[config.mk]
export PLATFORM = ihp-sg13g2
export DESIGN_NAME = i8088_inta_seq
export DESIGN_NICKNAME = d
export VERILOG_FILES = /design/src/rtl/i8088_inta_seq.sv
export SDC_FILE = /design/constraint.sdc
export NUM_CORES = 1
export LEC_CHECK = 0
export BUFFER_PORTS_ARGS = -buffer_cell sg13g2_buf_2
export CORE_AREA = 20 20 83 86
export DETAILED_ROUTE_END_ITERATION = 12
export DIE_AREA = 0 0 103 106
export SYNTH_ARGS = -nofsm -noshare
export SYNTH_HDL_FRONTEND = slang
export SYNTH_SLANG_ARGS = --single-unit
[constraint.sdc]
create_clock -name clk_i -period 1.35 [get_ports clk_i]
set_input_delay 0.2025 -clock clk_i [delete_from_list [all_inputs] [get_ports clk_i]]
set_output_delay 0.2025 -clock clk_i [all_outputs]
set_load 0.01 [all_outputs]
[src/rtl/i8088_inta_seq.sv]
// Interrupt-acknowledge sequencer for an 8088-style core: issues the two INTA
// pulses to the PIC, captures the vector during the second, and hands it to the core.
module i8088_inta_seq #(
    parameter int INTA_W = 2,
    parameter int GAP_W  = 1
) (
    input  logic       clk_i,
    input  logic       rst_ni,
    input  logic       intr_i,
    input  logic       ien_i,
    input  logic       boundary_i,
    output logic       inta_o,
    input  logic [7:0] data_i,
    output logic [7:0] vec_o,
    output logic       vec_valid_o,
    input  logic       vec_ready_i,
    output logic       busy_o
);

    typedef enum logic [2:0] {
        IDLE,
        INTA1,
        GAP,
        INTA2,
        DONE
    } state_t;

    localparam logic [3:0] INTA_LOAD = 4'(INTA_W - 1);
    localparam logic [3:0] GAP_LOAD  = 4'(GAP_W - 1);

    state_t     state;
    logic [3:0] cnt;

    // Outputs are registered alongside the state so each one reflects the
    // state being entered; the request inputs are ignored once INTA1 starts.
    // NOTE: all state and outputs use non-blocking assignments so every
    // register sees pre-edge values and simulation matches the synthesized flops.
    always_ff @(posedge clk_i or negedge rst_ni) begin
        if (!rst_ni) begin
            state       <= IDLE;
            cnt         <= 4'd0;
            inta_o      <= 1'b0;
            vec_valid_o <= 1'b0;
            busy_o      <= 1'b0;
            vec_o       <= 8'h00;
        end else begin
            case (state)
                IDLE: begin
                    if (intr_i && ien_i && boundary_i) begin
                        state  <= INTA1;
                        cnt    <= INTA_LOAD;
                        inta_o <= 1'b1;
                        busy_o <= 1'b1;
                    end
                end
                INTA1: begin
                    if (cnt == 4'd0) begin
                        state  <= GAP;
                        cnt    <= GAP_LOAD;
                        inta_o <= 1'b0;
                    end else begin
                        cnt <= cnt - 4'd1;
                    end
                end
                GAP: begin
                    if (cnt == 4'd0) begin
                        state  <= INTA2;
                        cnt    <= INTA_LOAD;
                        inta_o <= 1'b1;
                    end else begin
                        cnt <= cnt - 4'd1;
                    end
                end
                INTA2: begin
                    // The PIC drives the vector during the second pulse; latch it
                    // only as that pulse ends.
                    if (cnt == 4'd0) begin
                        state       <= DONE;
                        inta_o      <= 1'b0;
                        vec_valid_o <= 1'b1;
                        vec_o       <= data_i;
                    end else begin
                        cnt <= cnt - 4'd1;
                    end
                end
                DONE: begin
                    if (vec_ready_i) begin
                        state       <= IDLE;
                        vec_valid_o <= 1'b0;
                        busy_o      <= 1'b0;
                    end
                end
                default: begin
                    state       <= IDLE;
                    cnt         <= 4'd0;
                    inta_o      <= 1'b0;
                    vec_valid_o <= 1'b0;
                    busy_o      <= 1'b0;
                end
            endcase
        end
    end

endmodule

# After elaboration in Yosys (flattened, before gate mapping)
# Index checks and enable logic that the tools add are counted.
totals:
  regBits: 18
  inputBits: 14
op_classes:
  addsub: 1
  n_eq_ne: 11
  muxes: 18
  bitwise: 3
  reduce_logical: 13
ops:
  columns: ["op", "n"]
  rows:
  - ["case mux 4 bit (5 select lines)", 1]
  - ["2-to-1 mux 4 bit", 4]
  - ["2-to-1 mux 3 bit", 5]
  - ["case mux 3 bit (5 select lines)", 1]
  - ["inequality test 2 bit, second input constant", 6]
  - ["AND reduction 3 bit", 3]
  - ["== test 3 x 2 -> 1 bit, second input constant", 2]
  - ["case mux 1 bit (3 select lines)", 2]
  - ["OR reduction 3 bit", 2]
  - ["AND reduction 5 bit", 1]
  - ["logical NOT 4 bit", 1]
  - ["2-to-1 mux 1 bit", 4]
  - ["case mux 1 bit (4 select lines)", 1]
  - ["AND reduction 4 bit", 1]
  - ["subtractor 4 x 1 -> 4 bit, second input constant", 1]
  - ["== test 3 x 1 -> 1 bit, second input constant", 1]
  - ["== test 3 bit, second input constant", 1]
  - ["logical NOT 3 bit", 1]
  - ["NOT 1 bit", 3]
  - ["logical AND 1 bit", 2]
  - ["inequality test 2 x 1 -> 1 bit, second input constant", 1]
  - ["AND reduction 2 bit", 1]
  - ["OR reduction 2 bit", 1]

# Longest topological paths before layout
# Gate-level depths: netlist (run 1).
logic_depth:
  word_depth: 4
  ltp_mapped: 4
  depth_no_buf: 4

# Worst setup path before layout (run 1)
# Ideal clock, no wire load.
synth_path:
  path_kind: "reg-to-reg"
  from: "register cnt[0]"
  to: "register vec_o[0]"
  arrival_ns: 0.858
  t_required_ns: 1.228
  path_slack_ns: 0.371
  stages_incl_launch_ff: 5
  path_buffers: 1
  path_cell_list: "dfrbpq_1 -> or4_2 -> nor3_2 -> buf_8 -> mux2_1"
synth_via:
  elab_chain_cells: 2
synth_lines:
  columns: ["element", "line_no", "text"]
  rows:
  - ["from (decl)", "32", "logic [3:0] cnt;"]
  - ["from (signal assigned)", "62", "cnt <= cnt - 4'd1;"]
  - ["from (signal assigned)", "71", "cnt <= cnt - 4'd1;"]
  - ["from (signal assigned)", "83", "cnt <= cnt - 4'd1;"]
  - ["logical NOT 4 bit", "77", "if (cnt == 4'd0) begin"]
  - ["AND reduction 2 bit (no line)", null, null]
  - ["to (signal assigned)", "81", "vec_o <= data_i;"]
  - ["to (decl)", "14", "output logic [7:0] vec_o,"]
# No other way between the ends.
# A chain may end at the register's enable or synchronous reset.

# Worst setup path in the final report (run 1)
layout_path:
  from: "register cnt[0]"
  to: "register vec_o[2]"
# The elaborated chain is that of the path after synthesis.

==> impl_metrics.env, run 1 <==
export IMPL_postSynthCellCount=76
export IMPL_placed_area_um2=1720
export IMPL_critPathMaxStageDelay_ps=290
export IMPL_start_util_pct=39.6
export IMPL_dpl_hpwl_um=2210
export IMPL_die_height_um=106
export IMPL_syn_area_per_cell_um2=19.7
export IMPL_hold_viol=0
export IMPL_ys_ff_latch=18
export IMPL_grt_max_degree=9
export IMPL_grt_antenna_before_repair=0
export IMPL_min_period_over_period_pct=82.9
export IMPL_postCtsSetupBuffers=0
export IMPL_insertion_delay_ps=190
export IMPL_internal_power_mw=1.45
export IMPL_cp_cell_sequence="or4_2 > nor3_2 > buf_4 > mux2_1"
export IMPL_slew_viol_final=0
export IMPL_fmax_ghz=0.894
export IMPL_diodes=0
export IMPL_grt_overflow_total=0
export IMPL_wl_per_cell_um=25.6
export IMPL_metal2_usage_pct=10.9
export IMPL_total_power_mw=1.98
export IMPL_tightest_slew_ps=260
export IMPL_clkTransAtPathRegs_ps=60
export IMPL_end_kind="register"
export IMPL_h_tree_depth=2
export IMPL_seqPwrFrac_pct=58.7
export IMPL_crit_path_top_delay_cell="or4_2"
export IMPL_die_x_um=103
export IMPL_rsz0062_at_grt="false"
export IMPL_status="completed"
export IMPL_cts_made_buffers=5
export IMPL_tritoncts="done"
export IMPL_synth_top_cell_area_share_pct=59.0
export IMPL_dp_cells=102
export IMPL_drt_initial_drc_count=27
export IMPL_power_leakage_nw=132
export IMPL_cts_repair_resized=0
export IMPL_power_switching_mw=0.530
export IMPL_synth_top_cell_by_area="dfrbpq_1"
export IMPL_drv_fanout=0
export IMPL_p_comb_share_pct=31.4
export IMPL_nFillCells=235
export IMPL_drc=0
export IMPL_final_area_um2=1770
export IMPL_yosysUniqueCellTypes=22
export IMPL_register_area_um2=882
export IMPL_power_density_nw_per_um2=1120
export IMPL_cts_root_buf="buf_2"
export IMPL_setup_viol_count_final=0
export IMPL_cts_sinks=18
export IMPL_io_pins=25
export IMPL_fin_nets=123
export IMPL_hold_class="input pin to register"
export IMPL_maxCapViolCount=0
export IMPL_netlist_area_um2=1500
export IMPL_post_route_util_pct=47.0
export IMPL_swShare_pct=26.7
export IMPL_grt_pass1_wl_um=4310
export IMPL_ant_nets=0
export IMPL_layout_drive_gt1_share_pct=30.3
export IMPL_io_buffers=24
export IMPL_dieArea_um2=10900
export IMPL_worstPathMaxFanout=8
export IMPL_rows=16
export IMPL_synth_warnings=1
export IMPL_metal3_usage_pct=5.23
export IMPL_stdcell_count=109
export IMPL_peakVddDrop_mv=6.02
export IMPL_gp_congestion=0.479
export IMPL_drt_wl_total_um=2790
export IMPL_crit_type="register to register"
export IMPL_dr_total_vias=661
export IMPL_core_um2=3770
export IMPL_area_growth_pct=18.7
export IMPL_grt_total_usage_pct=3.82
export IMPL_tns_ps=0
export IMPL_crit_required_ps=1420
export IMPL_p_clk_share_pct=9.8
export IMPL_yosys_top_cells_area="dfrbpq_1 (59%), mux2_1 (9.7%), o21ai_1 (4.9%)"
export IMPL_synth_flop_cell="dfrbpq_1"
export IMPL_first_global_vias=680
export IMPL_worst_ep_arrival_time_ps=1190
export IMPL_min_period_ps=1120
export IMPL_yosysSeqAreaShare_pct=59.0
export IMPL_dr_pass1_iters=4
export IMPL_startpoint_type="register"
export IMPL_synth_fp_nets=90
export IMPL_taps=0
export IMPL_busiest_layer="Metal2"
export IMPL_viasPerCell=6.06
export IMPL_hold_buffers=0
export IMPL_cts_buffer_depth=2
export IMPL_fin_skew_ps=8.42
export IMPL_use_metal4_pct=0.0920
export IMPL_slew_limit_headroom_pct=89.6
export IMPL_multiInputGateArea_um2=555
-- logic make-up (layout without fill, tap and decap cells) --
logic type | count (synthesis) | after routing | share of synthesized area, %
and+or+nand+nor | 25 | 25 | 15.3
xor gates and xnor gates | 1 | 1 | 0.971
muxes | 8 | 8 | 9.71
AOI/OAI and AO/OA | 17 | 17 | 11.2
DFF | 18 | 18 | 59.0
buffers and inverters | 7 | 40 | 3.88
-- synthesized netlist by cell type, types with 2 or more instances --
library cell and n:
nand2_1 3, nand2b_1 2, nor2b_1 2, nor2_1 6
dfrbpq_1 18, a21oi_1 4, o21ai_1 8, a22oi_1 3
a21o_1 2, inv_1 5, mux2_1 8, nor3_1 5
-- flip-flops by register name, summed over array words and instances (netlist names) --
signal       count
vec_o            8
cnt              4
state            3
inta_o           1
busy_o           1
vec_valid_o      1
-- worst max-delay path: cells and delay by family, from the launching register on --
kind	cells	cell delay [ps]
AND/OR/NAND/NOR	2	440
flip-flops	1	220
buffers and inverters	1	170
multiplexers	1	160
-- layout by cell type (no fill, tap or decap) --
cell,count
buf_2,29
dfrbpq_1,18
mux2_1,8
o21ai_1,8
inv_1,7
nor2_1,6
nor3_1,5
a21oi_1,4
nand2_1,3
a22oi_1,3
buf_1,3
nand2b_1,2
a21o_1,2
nor2b_1,2
or4_2,1
nor3_2,1
nand3_1,1
or2_2,1
and2_1,1
or2_1,1
nor4_1,1
xor2_1,1
buf_4,1
-- stage by stage --
step | hold WS [ps] | setup WS [ps]
CTS | 192 | 224
global route | 176 | 192
finish | 202 | 231
floorplan | 266 | 371
detailed placement | 293 | 249
global placement | 289 | 283
-- final cells by class --
| type | count | area share, % |
|---|---|---|
| clock buffer | 5 | 2.56 |
| clock inverter | 2 | 0.613 |
| inverter | 5 | 1.53 |
| multi-input combinational | 51 | 31.3 |
| sequential | 18 | 49.7 |
| timing repair buffer | 28 | 14.3 |
-- path summary, 6_finish.rpt --
check,endpoint,slack (ps),start,cells past startpoint
setup reg to reg,vec_o[2],230,cnt[0],4
max in group asynchronous,vec_o[4],830,rst_ni,2
setup / recovery,vec_o[2],230,cnt[0],4
hold / removal,vec_o[3],200,data_i[3],2
hold reg to reg,busy_o,310,busy_o,2
min in group asynchronous,state[1],230,rst_ni,1
-- power by group through the flow --
stage                     combinational, mW  clock (mW)  sequential [mW]
after floorplan                       0.394           0             1.18
after global placement                0.618           0             1.17
after detailed placement              0.627           0             1.18
after CTS                             0.632       0.202             1.17
after global routing                  0.696       0.226             1.19
final                                 0.624       0.195             1.17
-- per-layer routing --
layer | routed length, um | vias to the layer above
Metal1 | - | 345
Metal2 | 1650 | 284
Metal3 | 1050 | 27
Metal4 | 75 | 5
Metal5 | 16 | -
No activity file was read; power rests on OpenSTA's default activity.
==> run 2, diff against run 1 <==
- clock period: 1.35 -> 0.99 ns (I/O delays scaled with it)
==> impl_metrics.env, run 2 (synthesized netlist as in run 1, its figures left out) <==
export IMPL_ant_nets=0
export IMPL_multiInputGateArea_um2=559
export IMPL_power_leakage_nw=127
export IMPL_power_density_nw_per_um2=1490
export IMPL_drt_wl_total_um=2630
export IMPL_fmax_ghz=1.02
export IMPL_dpl_hpwl_um=2140
export IMPL_fin_skew_ps=6.09
export IMPL_core_um2=3770
export IMPL_die_x_um=103
export IMPL_dr_pass1_iters=4
export IMPL_total_power_mw=2.76
export IMPL_drt_initial_drc_count=20
export IMPL_cts_sinks=18
export IMPL_rsz0062_at_grt="true"
export IMPL_first_global_vias=651
export IMPL_drc=0
export IMPL_grt_total_usage_pct=3.55
export IMPL_nFillCells=236
export IMPL_fin_nets=130
export IMPL_rrSetupSlack_ps=10
export IMPL_status="completed"
export IMPL_worst_ep_arrival_time_ps=1050
export IMPL_largest_reg_flops=8
export IMPL_pre_cts_ws_ps=-6.00
export IMPL_cts_buffer_depth=2
export IMPL_io_pins=25
export IMPL_worstPathMaxFanout=8
export IMPL_top_regs="vec_o x8, cnt x4, state x3"
export IMPL_h_tree_depth=2
export IMPL_hold_buffers=0
export IMPL_wl_per_cell_um=22.7
export IMPL_regMostFlops="vec_o"
export IMPL_crit_required_ps=1060
export IMPL_slew_limit_headroom_pct=90.9
export IMPL_setup_viol_count_final=0
export IMPL_die_height_um=106
export IMPL_cts_root_buf="buf_2"
export IMPL_rows=16
export IMPL_slew_viol_final=0
export IMPL_register_area_um2=884
export IMPL_peakVddDrop_mv=8.55
export IMPL_gp_congestion=0.489
export IMPL_min_period_over_period_pct=98.6
export IMPL_hold_viol=0
export IMPL_viasPerCell=5.32
export IMPL_io_buffers=24
export IMPL_end_kind="register"
export IMPL_grt_antenna_before_repair=0
export IMPL_hold_class="input pin to register"
export IMPL_area_growth_pct=23.4
export IMPL_final_cell_mix="buf_2 (32), dfrbpq_1 (17), mux2_1 (8), o21ai_1 (8)"
export IMPL_cts_made_buffers=5
export IMPL_final_area_um2=1850
export IMPL_min_period_ps=976
export IMPL_cp_startpoint="cnt[0]"
export IMPL_setup_slack_ps=14.1
export IMPL_crit_type="register to register"
export IMPL_dieArea_um2=10900
export IMPL_layout_drive_gt1_share_pct=32.8
export IMPL_taps=0
export IMPL_diodes=0
export IMPL_drv_fanout=0
export IMPL_grt_pass1_wl_um=4060
export IMPL_grt_overflow_total=0
export IMPL_tightest_slew_ps=228
export IMPL_dr_total_vias=617
export IMPL_grt_max_degree=9
export IMPL_tritoncts="done"
export IMPL_start_util_pct=39.6
export IMPL_maxCapViolCount=0
export IMPL_placed_area_um2=1770
export IMPL_startpoint_type="register"
export IMPL_clkTransAtPathRegs_ps=60
export IMPL_insertion_delay_ps=180
export IMPL_hp_start="data_i[1]"
export IMPL_final_common_cell="buf_2"
export IMPL_r2r_start="cnt[0]"
export IMPL_whs_ps=149
run 2: changes by cell type in the layout (fill, tap and decap cells not counted), sizes merged:
cell,change
buf,+7
run 2: worst max-delay path: stages, from the launching register on:
cell and delay, ps:
dfrbpq_2 200, or4_2 250, nor3_2 130, buf_8 120
mux2_1 160
run 2: repair_timing:
action / CTS / global route
gates cloned: 0 / 0
pin swaps: 1 / 3
resized for setup: 1 / 3
setup buffers: 0 / 2
setup endpoints to repair: 5 / 12
run 2: metal layers:
layer / vias up / routed length, um / global-route usage [%]
Metal1: 357 / - / -
Metal2: 258 / 1670 / 10.2
Metal3: 2 / 954 / 4.84
Metal4: 0 / 9 / 0
Metal5: - / 0 / 0
run 2: power breakdown:
part / switching [mW] / internal [mW]
sequential: 0.133 / 1.43
clock: 0.157 / 0.106
combinational: 0.427 / 0.500
total: 0.718 / 2.04
run 2: cell type report:
type | count | area share [%]
inverter | 5 | 1.47
timing repair buffer | 35 | 17.3
clock buffer | 5 | 2.46
sequential | 18 | 47.9
multi-input combinational | 51 | 30.3
clock inverter | 2 | 0.590
run 2: final timing paths:
path,endpoint,depth (start not counted)
min,vec_o[1],2
min in group asynchronous,busy_o,1
max,vec_o[5],4
min reg2reg,cnt[3],2
max reg2reg,vec_o[5],4
max in group asynchronous,cnt[1],2
run 2: per-stage QoR:
step | util, % | cells | TNS [ps]
after CTS | 48.3 | 114 | 0
final | 48.9 | 116 | 0
after detailed placement | 46.8 | 107 | -6.00
after global routing | 48.9 | 116 | -353
after floorplan | - | 76 | 0
after global placement | 46.8 | 107 | 0
==> run 3, diff against run 2 <==
--- a/config.mk
+++ b/config.mk
@@ -11,2 +11,3 @@
 export DIE_AREA = 0 0 103 106
+export PLACE_DENSITY_LB_ADDON = 0.05
 export SYNTH_ARGS = -nofsm -noshare
--- a/constraint.sdc
+++ b/constraint.sdc
@@ -3,2 +3,2 @@
 set_output_delay 0.1485 -clock clk_i [all_outputs]
-set_load 0.01 [all_outputs]
+set_load 0.05 [all_outputs]
==> impl_metrics.env, run 3 (synthesized netlist as in run 1, its figures left out) <==
export IMPL_status="completed"
export IMPL_start_util_pct=39.6
export IMPL_power_leakage_nw=129
export IMPL_whs_ps=141
export IMPL_dp_cells=110
export IMPL_dpl_hpwl_um=2260
export IMPL_core_um2=3770
export IMPL_viasPerCell=5.40
export IMPL_grt_antenna_before_repair=0
export IMPL_drc=0
export IMPL_final_cell_mix="buf_2 (32), dfrbpq_1 (18), buf_1 (9)"
export IMPL_grt_overflow_total=0
export IMPL_tns_ps=0
export IMPL_final_area_um2=1870
export IMPL_slew_limit_headroom_pct=92.5
export IMPL_top_regs="vec_o x8, cnt x4, state x3"
export IMPL_pre_cts_ws_ps=-1.54
export IMPL_h_tree_depth=2
export IMPL_worstReg2RegEnd="vec_o[2]"
export IMPL_rsz0062_at_grt="true"
export IMPL_cts_made_buffers=5
export IMPL_gp_congestion=0.533
export IMPL_power_density_nw_per_um2=1670
export IMPL_wl_per_cell_um=24.3
export IMPL_placed_area_um2=1790
export IMPL_cts_sinks=18
export IMPL_fin_skew_ps=8.86
export IMPL_area_growth_pct=24.8
export IMPL_tritoncts="done"
export IMPL_diodes=0
export IMPL_hp_start="data_i[5]"
export IMPL_first_global_vias=721
export IMPL_hold_path_cell_count=2
export IMPL_grt_max_degree=9
export IMPL_peakVddDrop_mv=10.7
export IMPL_cts_root_buf="buf_2"
export IMPL_end_kind="register"
export IMPL_io_buffers=24
export IMPL_layout_drive_gt1_share_pct=31.4
export IMPL_insertion_delay_ps=190
export IMPL_rows=16
export IMPL_worst_ep_arrival_time_ps=1060
export IMPL_drt_wl_total_um=2870
export IMPL_rrSetupSlack_ps=20
export IMPL_fmax_ghz=1.03
export IMPL_final_common_cell="buf_2"
export IMPL_setup_slack_ps=15.9
export IMPL_routed_wl_metal4_um=0
export IMPL_total_power_mw=3.11
export IMPL_min_period_ps=974
export IMPL_die_x_um=103
export IMPL_clkTransAtPathRegs_ps=60
export IMPL_r2r_start="cnt[0]"
export IMPL_worstRegToRegCells=4
export IMPL_largest_reg_flops=8
export IMPL_wl_metal2_um=1560
export IMPL_startpoint_type="register"
export IMPL_wl_metal3_um=1310
export IMPL_stdcell_count=118
export IMPL_drt_initial_drc_count=9
export IMPL_tightest_slew_ps=187
export IMPL_io_pins=25
export IMPL_slew_viol_final=0
export IMPL_grt_total_usage_pct=4.02
export IMPL_hold_class="input pin to register"
export IMPL_dr_pass1_iters=4
export IMPL_dr_total_vias=637
export IMPL_drv_fanout=0
export IMPL_regMostFlops="vec_o"
export IMPL_crit_type="register to register"
export IMPL_min_period_over_period_pct=98.4
export IMPL_die_height_um=106
export IMPL_holdPathEnd="vec_o[5]"
export IMPL_ant_nets=0
export IMPL_grt_pass1_wl_um=4500
export IMPL_post_route_util_pct=49.4
export IMPL_fin_nets=132
export IMPL_nFillCells=227
export IMPL_maxCapViolCount=0
export IMPL_dieArea_um2=10900
export IMPL_hold_viol=0
export IMPL_setup_viol_count_final=0
export IMPL_hold_buffers=0
export IMPL_crit_required_ps=1070
export IMPL_taps=0
export IMPL_worstPathMaxFanout=7
export IMPL_cts_buffer_depth=2
## run 3: power by group
part	switching (mW)	total, mW	internal [mW]
Clock	0.165	0.272	0.107
Sequential	0.133	1.56	1.43
Combinational	0.761	1.28	0.516
Total	1.06	3.11	2.05
## run 3: how the worst max path moves through the flow
stage          startpoint        to
3_3_place_gp       cnt[0]  vec_o[1]
5_1_grt            cnt[0]  vec_o[2]
2_1_floorplan      cnt[0]  vec_o[0]
4_1_cts            cnt[0]  vec_o[2]
3_5_place_dp       cnt[0]  vec_o[7]
6_report           cnt[0]  vec_o[2]
## run 3: layout make-up
type                       count  area [um^2]  share of cell area (%)
sequential                    18          882                    47.3
timing repair buffer          37          334                    17.9
clock buffer                   5         45.4                    2.43
clock inverter                 2         10.9                   0.584
inverter                       5         27.2                    1.46
multi-input combinational     51          566                    30.4
## run 3: what timing repair did
action | in CTS | in global routing
pin swaps | 1 | 0
gates resized for setup | 0 | 2
endpoints found under the setup margin | 8 | 11
setup buffers | 0 | 1
## run 3: routing by layer
layer	up-vias	GRT usage [%]	share of wire, %
Metal1	361	-	-
Metal5	-	0	0
Metal3	2	7.08	46
Metal2	274	9.29	54
Metal4	0	0	0
## run 3: critical path, cell delays in order (launching register included)
cell and delay (ps):
dfrbpq_1 190, or4_2 260, nor3_2 130, buf_8 130
mux2_1 170
